--- config.mk ---
export PLATFORM = asap7
export DESIGN_NAME = dac_spi_writer_flat
export DESIGN_NICKNAME = d
export VERILOG_FILES = /design/src/rtl/dac_spi_writer_if.sv /design/src/rtl/dac_spi_writer.sv /design/src/flat_wrapper.sv
export SDC_FILE = /design/constraint.sdc
export NUM_CORES = 1
export LEC_CHECK = 0
export ABC_AREA = 1
export BUFFER_PORTS_ARGS = -buffer_cell BUFx2_ASAP7_75t_R
export CELL_PAD_IN_SITES_DETAIL_PLACEMENT = 1
export CELL_PAD_IN_SITES_GLOBAL_PLACEMENT = 1
export CORE_UTILIZATION = 52
export CORNER = WC
export DETAILED_ROUTE_END_ITERATION = 8
export HOLD_SLACK_MARGIN = 12.0
export PLACE_DENSITY = 0.93
export SETUP_SLACK_MARGIN = 10.0
export SYNTH_ARGS = -nofsm -noshare
export SYNTH_HDL_FRONTEND = slang
export SYNTH_SLANG_ARGS = --single-unit
--- constraint.sdc ---
# times in ps, capacitances in fF
create_clock -name clk_in -period 1158 [get_ports clk_in]
set_input_delay 115.8 -clock clk_in [delete_from_list [all_inputs] [get_ports clk_in]]
set_output_delay 115.8 -clock clk_in [all_outputs]
set_load 0.5 [all_outputs]
--- src/rtl/dac_spi_writer_if.sv ---
// Sample handshake between the servo output stage and the DAC SPI writer.
interface dac_spi_writer_if;
  logic [15:0] data_in;
  logic        valid_in;
  logic        ready_out;
  logic        frame_done_out;

  modport master (output data_in, output valid_in, input ready_out, input frame_done_out);
  modport slave  (input data_in, input valid_in, output ready_out, output frame_done_out);
endinterface

--- src/rtl/dac_spi_writer.sv ---
// Serialises one signed sample per frame as {CMD, data} over SPI (CPOL=0, CPHA=0),
// then strobes LDAC_n. Optional macro OFFSET_BINARY_EN converts samples to offset binary.
module dac_spi_writer #(
  parameter logic [7:0] CMD     = 8'h01,
  parameter int         CLK_DIV = 2,
  parameter int         CS_GAP  = 4
) (
  input  logic             clk_in,
  input  logic             rst_n_in,
  dac_spi_writer_if.slave  s_if,
  output logic             sclk_out,
  output logic             cs_n_out,
  output logic             sdi_out,
  output logic             ldac_n_out
);

  typedef enum logic [1:0] {IDLE, SHIFT, HOLD, GAP} state_t;

  localparam int             CW    = 16;
  localparam logic [CW-1:0]  DIV_L = CW'(CLK_DIV - 1);
  localparam logic [CW-1:0]  GAP_L = CW'(CS_GAP - 1);

  state_t        state;
  logic [CW-1:0] cnt;
  logic [4:0]    bcnt;
  logic [23:0]   sreg;
  logic [15:0]   dat_conv;
  logic [23:0]   frame;
  logic          ready_q;
  logic          done_q;

  // Sample format conversion, applied at latch time only
  always_comb begin
`ifdef OFFSET_BINARY_EN
    dat_conv = {~s_if.data_in[15], s_if.data_in[14:0]};
`else
    dat_conv = s_if.data_in;
`endif
    frame = {CMD, dat_conv};
  end

  assign s_if.ready_out      = ready_q;
  assign s_if.frame_done_out = done_q;

  // Frame FSM; every SPI pin is a register so state changes cannot glitch them
  always_ff @(posedge clk_in) begin
    if (!rst_n_in) begin
      state      <= IDLE;
      cnt        <= '0;
      bcnt       <= '0;
      sreg       <= '0;
      sclk_out   <= 1'b0;
      cs_n_out   <= 1'b1;
      sdi_out    <= 1'b0;
      ldac_n_out <= 1'b1;
      ready_q    <= 1'b1;
      done_q     <= 1'b0;
    end else begin
      done_q <= 1'b0;
      case (state)
        IDLE: begin
          if (s_if.valid_in && ready_q) begin
            sreg     <= frame;
            sdi_out  <= frame[23];
            cs_n_out <= 1'b0;
            ready_q  <= 1'b0;
            cnt      <= '0;
            bcnt     <= 5'd23;
            state    <= SHIFT;
          end
        end
        SHIFT: begin
          if (cnt == DIV_L) begin
            cnt <= '0;
            if (!sclk_out) begin
              sclk_out <= 1'b1;
            end else begin
              sclk_out <= 1'b0;
              if (bcnt == 5'd0) begin
                state <= HOLD;
              end else begin
                bcnt    <= bcnt - 5'd1;
                sreg    <= {sreg[22:0], 1'b0};
                sdi_out <= sreg[22];
              end
            end
          end else begin
            cnt <= cnt + 1'b1;
          end
        end
        HOLD: begin
          if (cnt == DIV_L) begin
            cnt        <= '0;
            cs_n_out   <= 1'b1;
            sdi_out    <= 1'b0;
            ldac_n_out <= 1'b0;
            state      <= GAP;
          end else begin
            cnt <= cnt + 1'b1;
          end
        end
        GAP: begin
          // LDAC low for the first CLK_DIV cycles; CS_GAP >= CLK_DIV so it ends in GAP
          if (cnt == DIV_L) ldac_n_out <= 1'b1;
          if (cnt == GAP_L) begin
            cnt     <= '0;
            ready_q <= 1'b1;
            done_q  <= 1'b1;
            state   <= IDLE;
          end else begin
            cnt <= cnt + 1'b1;
          end
        end
        default: state <= IDLE;
      endcase
    end
  end

endmodule
--- src/flat_wrapper.sv ---
// flat-port wrapper written by rule: the top's interface ports become plain ports
module dac_spi_writer_flat 
#(
  parameter logic [7:0] CMD     = 8'h01,
  parameter int         CLK_DIV = 2,
  parameter int         CS_GAP  = 4
)
  (clk_in, rst_n_in, sclk_out, cs_n_out, sdi_out, ldac_n_out, s_if_data_in, s_if_valid_in, s_if_ready_out, s_if_frame_done_out);
  dac_spi_writer_if s_if_i ();
  input  logic clk_in;
  input  logic rst_n_in;
  output logic sclk_out;
  output logic cs_n_out;
  output logic sdi_out;
  output logic ldac_n_out;
  input wire logic [$bits(s_if_i.data_in)-1:0] s_if_data_in;
  input wire logic [$bits(s_if_i.valid_in)-1:0] s_if_valid_in;
  output wire logic [$bits(s_if_i.ready_out)-1:0] s_if_ready_out;
  output wire logic [$bits(s_if_i.frame_done_out)-1:0] s_if_frame_done_out;
  assign s_if_i.data_in = s_if_data_in;
  assign s_if_i.valid_in = s_if_valid_in;
  assign s_if_ready_out = s_if_i.ready_out;
  assign s_if_frame_done_out = s_if_i.frame_done_out;
  dac_spi_writer #(.CMD(CMD), .CLK_DIV(CLK_DIV), .CS_GAP(CS_GAP)) u_core (.clk_in(clk_in), .rst_n_in(rst_n_in), .s_if(s_if_i), .sclk_out(sclk_out), .cs_n_out(cs_n_out), .sdi_out(sdi_out), .ldac_n_out(ldac_n_out));
endmodule
==> flow_summary.json, run 1 <==
{
  "run_status": "finished, final reports clean",
  "cts_hold_buffers": 0,
  "maximum_number_of_pins_on_one_net_before_global_route_repair": 37,
  "final.period_utilization_pct": 59.8,
  "slew_viol_final": 0,
  "r2r_end": "u_core.sreg[17]",
  "tns_ps": 0,
  "ant_nets": 0,
  "clock_tree.root_cell": "BUFx2",
  "total_wirelength_um": 793,
  "wl_m2_um": 296,
  "worst_clock_skew_ps": 9.92,
  "rrSetupSlack_ps": 466,
  "final-setup-viol-count": 0,
  "fp-row-count": 35,
  "clockBufferDepth": 2,
  "report.final.hold_viol_count": 0,
  "grt.m4_usage_pct": 1.74,
  "postCtsResizedCells": 0,
  "synth.yosys.seq_area_share_pct": 31.4,
  "clk_pin_slew_ps": 75,
  "grt_setup_unrepaired": "no",
  "clkLatencyLatePin_ps": 88,
  "wl_m3_um": 425,
  "cells_after_synthesis": 396,
  "dieArea_um2": 135,
  "yosys_warnings": 1,
  "synth-seq-cells": 52,
  "htree_num_levels": 2,
  "n_antenna_cell": 0,
  "slew_headroom_pct": 22.7,
  "cellLeakagePower_nw": 545,
  "critical_path_peak_fanout": 36,
  "holdCritPathClass": "input pin to register",
  "die_y_um": 11.6,
  "detail_route.wl_per_cell_um": 1.64,
  "crit_type": "register to register",
  "timing.critical_path.required_ps": 1221,
  "die_w_um": 11.6,
  "dp_hpwl_um": 596,
  "timing_worst_slew_pin_value_ps": 247,
  "grt_util_m3_pct": 16.9,
  "cellPowerDensity_mw_per_mm2": 3820,
  "route.m4.wl_um": 49,
  "clock_tree_from_tritoncts": "built",
  "synth_area_um2": 48.2,
  "initial_util_pct": 53.4,
  "drc_errors": 0,
  "detailedRoute.firstPassIterationCount": 3,
  "synth.cells.most_frequent": "55 x INVx1, 52 x DFFHQNx1, 47 x NOR2x1",
  "place_congestion": 0.536,
  "vias_in_the_first_global_route": 3103,
  "synthMostInstantiatedCell": "INVx1",
  "drt_first_iter_violations": 45,
  "global_route.usage.m2_pct": 16.4,
  "post-cts-setup-buffer-count": 0,
  "placement.cell_area_um2": 50.8,
  "grt_first_pass_wirelength_um": 1380,
  "synthesis.area_per_instance_um2": 0.122,
  "most_utilized_layer_in_the_global_route_result": "M3",
  "fin_cells": 485,
  "synth-main-ff-cell": "DFFHQNx1",
  "synth_top_cells_by_area": "DFFHQNx1 31%, OAI21x1 9.4%, NAND3x1 8.6%",
  "post-synth-top-area-cell": "DFFHQNx1",
  "share_of_synthesized_registers_carrying_an_async_set_or_reset_pct": 0,
  "ir_drop_mv": 1.36,
  "numCtsBuffers": 5,
  "synthesis.nets": 415,
  "hold_path_end": "u_core.s_if.frame_done_out",
  "achievable_clock_frequency_mhz": 1440,
  "timing.reg2reg.worst_path_depth": 6,
  "tritoncts_num_sinks": 52,
  "postLayoutCellArea_um2": 51.5,
  "io_buffers": 24,
  "area_growth_pct": 6.83,
  "critical_path.reg2reg.startpoint": "u_core.state[1]",
  "global_route.usage.total_pct": 7.64,
  "floorplan.io_pins": 25,
  "netlist.area_leader.share_pct": 31.4,
  "drive_above_1_share_pct": 17.8,
  "finalCriticalPeriod_ps": 692,
  "critPathArrivalTime_ps": 755,
  "route.vias.total": 3055,
  "number_of_nets_in_the_finished_design": 433,
  "maxCapViolCount": 0,
  "holdPathStages": 2,
  "route.detailed.vias_per_inst": 6.30,
  "grt-ovfl-total": 0,
  "cp_capture_type": "register",
  "netlist-cell-type-count": 23,
  "place_inst": 477,
  "min-delay-start": "rst_n_in",
  "crit_path_start_kind": "register",
  "core-area_um2": 90.3
}
## cells in the final DEF, fill, tap and decap left out, drive strengths merged, types with 6 or more instances in the layout
cell / count
AND2: 12
AND3: 6
AO21: 30
AOI21: 35
BUF: 38
DFFHQN: 52
INV: 59
NAND2: 45
NAND3: 26
NOR2: 53
NOR3: 7
OAI21: 39
XOR2: 6
## power breakdown
group | leakage (nW) | internal [mW] | switching, mW
combinational | 396 | 0.0354 | 0.0719
clock | 11.0 | 0.00733 | 0.0135
sequential | 138 | 0.0585 | 0.00964
## flip-flops by register name, indices dropped and copies added, names as in the netlist
signal                      count
u_core.ldac_n_out               1
u_core.s_if.ready_out           1
u_core.sreg                    23
u_core.cnt                     16
u_core.sclk_out                 1
u_core.bcnt                     5
u_core.state                    2
u_core.sdi_out                  1
u_core.cs_n_out                 1
u_core.s_if.frame_done_out      1
## stage by stage
stage	power [mW]	hold WS, ps	util (%)	worst slack [ps]
after floorplan	0.171	92.2	-	713
after global placement	0.177	94.8	56.3	491
after detailed placement	0.178	96.5	56.3	478
after CTS	0.198	55.9	57.1	466
after global routing	0.205	52.5	57.1	439
final	0.197	59.1	57.1	466
## how the worst max path moves through the flow
stage	startpoint	end	slack, ps	cells after the start
4_1_cts	u_core.state[1]	u_core.sreg[2]	466	6
3_3_place_gp	u_core.state[1]	u_core.sreg[2]	491	6
2_1_floorplan	u_core.cnt[9]	u_core.cnt[15]	713	8
3_5_place_dp	u_core.state[1]	u_core.sreg[2]	478	6
5_1_grt	u_core.state[1]	u_core.sreg[19]	439	6
6_report	u_core.state[1]	u_core.sreg[17]	466	6
## metal layers
layer | part of all wire [%] | vias up
M1 | - | 1295
M2 | 37 | 1633
M3 | 54 | 104
M4 | 6.2 | 23
M5 | 2.8 | 0
M6 | 0 | 0
M7 | 0 | -
## logic make-up (layout without fill, tap and decap cells)
family	count (synthesis)	in the layout	share of synthesized area (%)
AND/OR/NAND/NOR	153	153	33.6
AO/OA/AOI/OAI	107	107	24.0
buffers and inverters	78	97	9.01
flip-flops	52	52	31.4
XOR/XNOR	6	6	1.99
## worst max-delay path, stage by stage, from the launching register on
cell	delay, ps
DFFHQNx2	174
NAND2x1	46
BUFx2	115
OAI21x1	153
BUFx2	117
OAI21x1	32
AOI21x1	22
## cell type report
class | count | area (µm²)
fill | 670 | 38.8
clock buffer | 7 | 0.642
multi-input combinational | 266 | 28.7
timing repair buffer | 31 | 2.26
inverter | 58 | 2.61
tap | 70 | 2.04
clock inverter | 1 | 0.0729
sequential | 52 | 15.2
Power figures use the tool's default switching activity.
==> run 2: changes to the inputs <==
--- a/config.mk
+++ b/config.mk
@@ -9,11 +9,11 @@
 export BUFFER_PORTS_ARGS = -buffer_cell BUFx2_ASAP7_75t_R
 export CELL_PAD_IN_SITES_DETAIL_PLACEMENT = 1
 export CELL_PAD_IN_SITES_GLOBAL_PLACEMENT = 1
-export CORE_UTILIZATION = 52
+export CORE_UTILIZATION = 48
 export CORNER = WC
 export DETAILED_ROUTE_END_ITERATION = 8
 export HOLD_SLACK_MARGIN = 12.0
-export PLACE_DENSITY = 0.93
+export PLACE_DENSITY = 0.88
 export SETUP_SLACK_MARGIN = 10.0
 export SYNTH_ARGS = -nofsm -noshare
 export SYNTH_HDL_FRONTEND = slang
==> constraint.sdc (replaced) <==
# times in ps, capacitances in fF
create_clock -name clk_in -period 700 [get_ports clk_in]
set_input_delay 70 -clock clk_in [delete_from_list [all_inputs] [get_ports clk_in]]
set_output_delay 70 -clock clk_in [all_outputs]
set_load 0.5 [all_outputs]
==> run 2 against run 1 <==
Against the previous run: maximum frequency rose by 29%; largest cell class unchanged; critical endpoint is now u_core.sreg[1]; non-clock buffer count rose by 3; highest routed layer unchanged; combinational power rose by 70%; largest power group unchanged; register-to-register slack got worse by 300 ps.
==> flow_summary.json, run 2 (same netlist as run 1, synthesis figures left out) <==
{
  "run_status": "finished, final reports clean",
  "n_antenna_cell": 0,
  "critPathMaxStageDelay_ps": 124,
  "floorplan.io_pins": 25,
  "dieArea_um2": 145,
  "cp-startpoint": "u_core.state[0]",
  "clk_pin_slew_ps": 74,
  "area_growth_pct": 7.50,
  "most-common-layout-cells": "53 x INVx1, 51 x DFFHQNx1, 47 x NOR2x1, 44 x NAND2x1, 39 x OAI21x1",
  "worst_clock_skew_ps": 9.67,
  "tritoncts_num_sinks": 52,
  "initial_util_pct": 49.7,
  "p_sw_share_pct": 48.5,
  "final.period_utilization_pct": 76.9,
  "detailedRoute.firstPassIterationCount": 3,
  "number_of_nets_in_the_finished_design": 436,
  "cp_common_cell": "AOI21x1",
  "vias_in_the_first_global_route": 3121,
  "maxCapViolCount": 0,
  "route.detailed.vias_per_inst": 6.41,
  "finalCoreUtilization_pct": 53.4,
  "timing.critical_path.slowest_stage_cell": "DFFHQNx1",
  "detail_route.wl_per_cell_um": 1.70,
  "critical_path_peak_fanout": 10,
  "critical_path.reg2reg.startpoint": "u_core.state[0]",
  "crit_type": "register to register",
  "grt_first_pass_wirelength_um": 1420,
  "critPathArrivalTime_ps": 605,
  "htree_num_levels": 2,
  "cp_capture_type": "register",
  "power.internal_mw": 0.168,
  "post-cts-setup-buffer-count": 0,
  "core-area_um2": 97.1,
  "route.vias.total": 3139,
  "clock_power_share_pct": 10.5,
  "report.final.hold_viol_count": 0,
  "pwr-share-comb_pct": 56.2,
  "grt-ovfl-total": 0,
  "finalCriticalPeriod_ps": 538,
  "largest_reg_flops": 23,
  "cellPowerDensity_mw_per_mm2": 6310,
  "drt_first_iter_violations": 63,
  "dp_hpwl_um": 622,
  "maximum_number_of_pins_on_one_net_before_global_route_repair": 29,
  "cellLeakagePower_nw": 550,
  "timing_worst_slew_pin_value_ps": 256,
  "numCtsBuffers": 5,
  "min-delay-start": "rst_n_in",
  "crit_path_start_kind": "register",
  "net-switching-power_mw": 0.159,
  "nFillCells": 715,
  "achievable_clock_frequency_mhz": 1860,
  "die_y_um": 12.0,
  "fp-row-count": 36,
  "clock_tree_from_tritoncts": "built",
  "layout_top_registers": "u_core.sreg x23, u_core.cnt x16, u_core.bcnt x5",
  "drive_above_1_share_pct": 18.4,
  "clockBufferDepth": 2,
  "clock_tree.root_cell": "BUFx2",
  "seq_power_share_pct": 33.3,
  "ant_nets": 0,
  "tns_ps": 0,
  "final-setup-viol-count": 0,
  "timing.critical_path.required_ps": 766,
  "io_buffers": 24,
  "global_route.usage.total_pct": 7.36,
  "die_w_um": 12.0,
  "ir_drop_mv": 2.44,
  "slew_headroom_pct": 19.8,
  "clkLatencyLatePin_ps": 91,
  "total_wirelength_um": 832,
  "grt_setup_unrepaired": "no",
  "holdCritPathClass": "input pin to register",
  "top_register": "u_core.sreg",
  "critical_path.cell_chain": "AND2x2 -> NAND2x2 -> OA21x2 -> INVx2 -> AOI21x1 -> BUFx2 -> NAND3x1 -> AOI21x1",
  "place_congestion": 0.519,
  "drc_errors": 0,
  "slew_viol_final": 0,
  "most_frequent_standard_cell_in_the_layout_excluding_fill_and_tap_cells": "INVx1"
}
## run 2: changes by cell type in the layout (fill, tap and decap cells not counted), sizes merged
cell  previous run  this run
BUF             38        41
## run 2: worst max-delay path, delay by kind of cell, from the launching register on
family / cells / cell delay, ps
compound gates: 3 / 154
simple gates: 3 / 123
flops: 1 / 124
buf+inv: 2 / 107
## run 2: area by class of cell
class,instances,area [µm²],share of cell area [%]
clock buffers,7,0.642,1.24
clock inverters,1,0.0729,0.141
inverters,58,2.61,5.03
multi-input cells,266,28.7,55.4
flip-flops and latches,52,15.2,29.3
well taps,72,2.10,4.05
repair buffers,34,2.52,4.86
## run 2: metal layers
metal  track usage, %  vias up  wire, µm
M1                  -     1301         -
M2               16.9     1729       351
M3               14.8       90       417
M4               1.87       19        45
M5               2.05        0        18
M6                  0        0         0
M7                  0        -         0
## run 2: worst paths after layout
kind / endpoint / slack (ps) / cells past startpoint
worst max-delay path: u_core.sreg[1] / 162 / 8
worst min-delay path: u_core.sreg[16] / 39 / 4
worst max register to register: u_core.sreg[1] / 162 / 8
worst min register to register: u_core.sreg[17] / 94 / 3
## run 2: power groups by stage
| stage | logic (mW) | registers, mW | clock network, mW |
|---|---|---|---|
| after floorplan | 0.172 | 0.110 | 0 |
| after global placement | 0.182 | 0.112 | 0 |
| after detailed placement | 0.185 | 0.112 | 0 |
| after CTS | 0.186 | 0.109 | 0.0348 |
| after global routing | 0.195 | 0.110 | 0.0373 |
| final | 0.184 | 0.109 | 0.0344 |
## run 2: repair_timing
item,4_1_cts,5_1_grt
gates resized for setup,0,0
endpoints found under the hold margin,1,0
hold buffers,1,0
setup endpoints to repair,0,0
## run 2: through the flow
stage	hold slack [ps]	std cells	cell area [µm²]	power, mW	setup WS, ps
final	39.1	490	51.9	0.327	162
after global routing	30.3	490	51.9	0.342	137
after CTS	36.3	490	51.9	0.330	160
after detailed placement	95.8	481	51.1	0.297	176
after global placement	94.5	481	51.1	0.293	186
after floorplan	92.2	396	48.2	0.283	255
==> run 3: changes to the inputs <==
--- a/config.mk
+++ b/config.mk
@@ -9,11 +9,11 @@
 export BUFFER_PORTS_ARGS = -buffer_cell BUFx2_ASAP7_75t_R
 export CELL_PAD_IN_SITES_DETAIL_PLACEMENT = 1
 export CELL_PAD_IN_SITES_GLOBAL_PLACEMENT = 1
-export CORE_UTILIZATION = 48
+export CORE_UTILIZATION = 43
 export CORNER = WC
 export DETAILED_ROUTE_END_ITERATION = 8
 export HOLD_SLACK_MARGIN = 12.0
-export PLACE_DENSITY = 0.88
+export PLACE_DENSITY = 0.83
 export SETUP_SLACK_MARGIN = 10.0
 export SYNTH_ARGS = -nofsm -noshare
 export SYNTH_HDL_FRONTEND = slang
==> constraint.sdc (replaced) <==
# times in ps, capacitances in fF
create_clock -name clk_in -period 460 [get_ports clk_in]
set_input_delay 46 -clock clk_in [delete_from_list [all_inputs] [get_ports clk_in]]
set_output_delay 46 -clock clk_in [all_outputs]
set_load 0.5 [all_outputs]
==> run 3 against run 2 <==
Against the previous run: largest power group unchanged; hold slack worse by 19 ps; final cell count up 4.9%; design area up 3.6%.
==> flow_summary.json, run 3 (same netlist as run 1, synthesis figures left out) <==
{
  "clockBufferDepth": 2,
  "slew_headroom_pct": 37.8,
  "clock_power_share_pct": 8.9,
  "tns_ps": 0,
  "drt_first_iter_violations": 41,
  "ant_nets": 0,
  "htree_num_levels": 2,
  "vias_in_the_first_global_route": 3214,
  "timing.critical_path.slowest_stage_cell": "DFFHQNx1",
  "detail_route.wl_per_cell_um": 1.60,
  "cp_common_cell": "NOR2x1",
  "power.internal_mw": 0.267,
  "drc_errors": 0,
  "critical_path.cell_chain": "NOR2x1 -> NAND2x1 -> NOR2x1 -> NAND2x1 -> NOR2x1 -> NAND2x1 -> NOR2x1 -> NOR3x1",
  "dp_slack_ps": 19.3,
  "dp_hpwl_um": 620,
  "clk_pin_slew_ps": 79,
  "setup_ws_ps": 18.5,
  "holdCritPathClass": "input pin to register",
  "area_growth_pct": 11.4,
  "seq_power_share_pct": 32.2,
  "largest_reg_flops": 23,
  "net-switching-power_mw": 0.243,
  "achievable_clock_frequency_mhz": 2260,
  "route.vias.total": 3140,
  "top_register": "u_core.sreg",
  "critPathArrivalTime_ps": 503,
  "cellLeakagePower_nw": 587,
  "maximum_number_of_pins_on_one_net_before_global_route_repair": 28,
  "grt_setup_unrepaired": "yes",
  "grt-ovfl-total": 0,
  "finalCriticalPeriod_ps": 442,
  "layout_top_registers": "u_core.sreg x23, u_core.cnt x16, u_core.bcnt x5",
  "n_antenna_cell": 0,
  "slew_viol_final": 0,
  "most_frequent_standard_cell_in_the_layout_excluding_fill_and_tap_cells": "INVx1",
  "initial_util_pct": 44.7,
  "final.period_utilization_pct": 96.0,
  "worst_clock_skew_ps": 14.1,
  "die_w_um": 12.6,
  "report.final.hold_viol_count": 0,
  "p_sw_share_pct": 47.6,
  "clock_tree.root_cell": "BUFx2",
  "cp_capture_type": "register",
  "core-area_um2": 108,
  "global_route.usage.total_pct": 6.70,
  "tritoncts_num_sinks": 52,
  "floorplan.io_pins": 25,
  "fp-row-count": 38,
  "timing_worst_slew_pin_value_ps": 199,
  "timing.critical_path.required_ps": 521,
  "drive_above_1_share_pct": 22.4,
  "number_of_nets_in_the_finished_design": 456,
  "hold-worst-slack_ps": 19.6,
  "dieArea_um2": 159,
  "maxCapViolCount": 0,
  "total_wirelength_um": 822,
  "ir_drop_mv": 3.67,
  "crit_path_start_kind": "register",
  "critical_path_peak_fanout": 5,
  "report.power.total_mw": 0.511,
  "numCtsBuffers": 5,
  "route.detailed.vias_per_inst": 6.11,
  "final-setup-viol-count": 0,
  "most-common-layout-cells": "53 x INVx1, 52 x BUFx2, 51 x DFFHQNx1, 47 x NOR2x1, 44 x NAND2x1",
  "place_congestion": 0.535,
  "clkLatencyLatePin_ps": 89,
  "io_buffers": 24,
  "finalCoreUtilization_pct": 49.7,
  "cellPowerDensity_mw_per_mm2": 9510,
  "critPathMaxStageDelay_ps": 122,
  "run_status": "finished, final reports clean",
  "grt_first_pass_wirelength_um": 1450,
  "pwr-share-comb_pct": 58.9,
  "clock_tree_from_tritoncts": "built",
  "die_y_um": 12.6,
  "detailedRoute.firstPassIterationCount": 3,
  "crit_type": "register to register"
}
-- run 3: repair_timing --
| item | 4_1_cts | 5_1_grt |
|---|---|---|
| gates cloned | 0 | 0 |
| hold buffers | 1 | 0 |
| setup buffers | 3 | 8 |
| setup endpoints to repair | 7 | 31 |
| resized for setup | 0 | 6 |
| hold endpoints to repair | 4 | 0 |
| pin swaps | 0 | 0 |
-- run 3: power groups by stage --
stage	registers, mW	clock network (mW)	logic (mW)
after detailed placement	0.171	0	0.293
after CTS	0.165	0.0461	0.296
after floorplan	0.168	0	0.262
after global placement	0.170	0	0.290
after global routing	0.166	0.0489	0.319
final	0.164	0.0455	0.301
-- run 3: through the flow --
step	area, µm²	instances
final	53.7	514
after global routing	53.7	514
after CTS	53.0	506
after detailed placement	52.1	494
after global placement	52.1	494
after floorplan	48.2	396
-- run 3: layout make-up --
type	instances	area, µm²
tap	76	2.22
fill	766	54.3
inverter	58	2.61
clock buffer	7	0.510
multi-input combinational	266	28.8
clock inverter	1	0.0729
timing repair buffer	54	4.39
sequential	52	15.2
-- run 3: path summary, 6_finish.rpt --
kind | startpoint | end | slack, ps | cells after the start
max | u_core.cnt[0] | u_core.cnt[14] | 18 | 8
min | s_if_data_in[0] | u_core.sreg[0] | 20 | 4
max reg2reg | u_core.cnt[0] | u_core.cnt[14] | 18 | 8
min reg2reg | u_core.sdi_out | u_core.sdi_out | 91 | 3
-- run 3: metal layers --
| layer | GRT usage [%] | vias to the layer above | wire (µm) |
|---|---|---|---|
| M2 | 14.6 | 1713 | 338 |
| M1 | - | 1341 | - |
| M6 | 0 | 0 | 0 |
| M4 | 1.65 | 18 | 34 |
| M5 | 1.48 | 0 | 16 |
| M3 | 14.6 | 68 | 433 |
| M7 | 0 | - | 0 |
-- run 3: critical path: cells and delay by family (launching register included) --
family,cells,cell delay [ps]
and+or+nand+nor,8,290
DFF,1,122
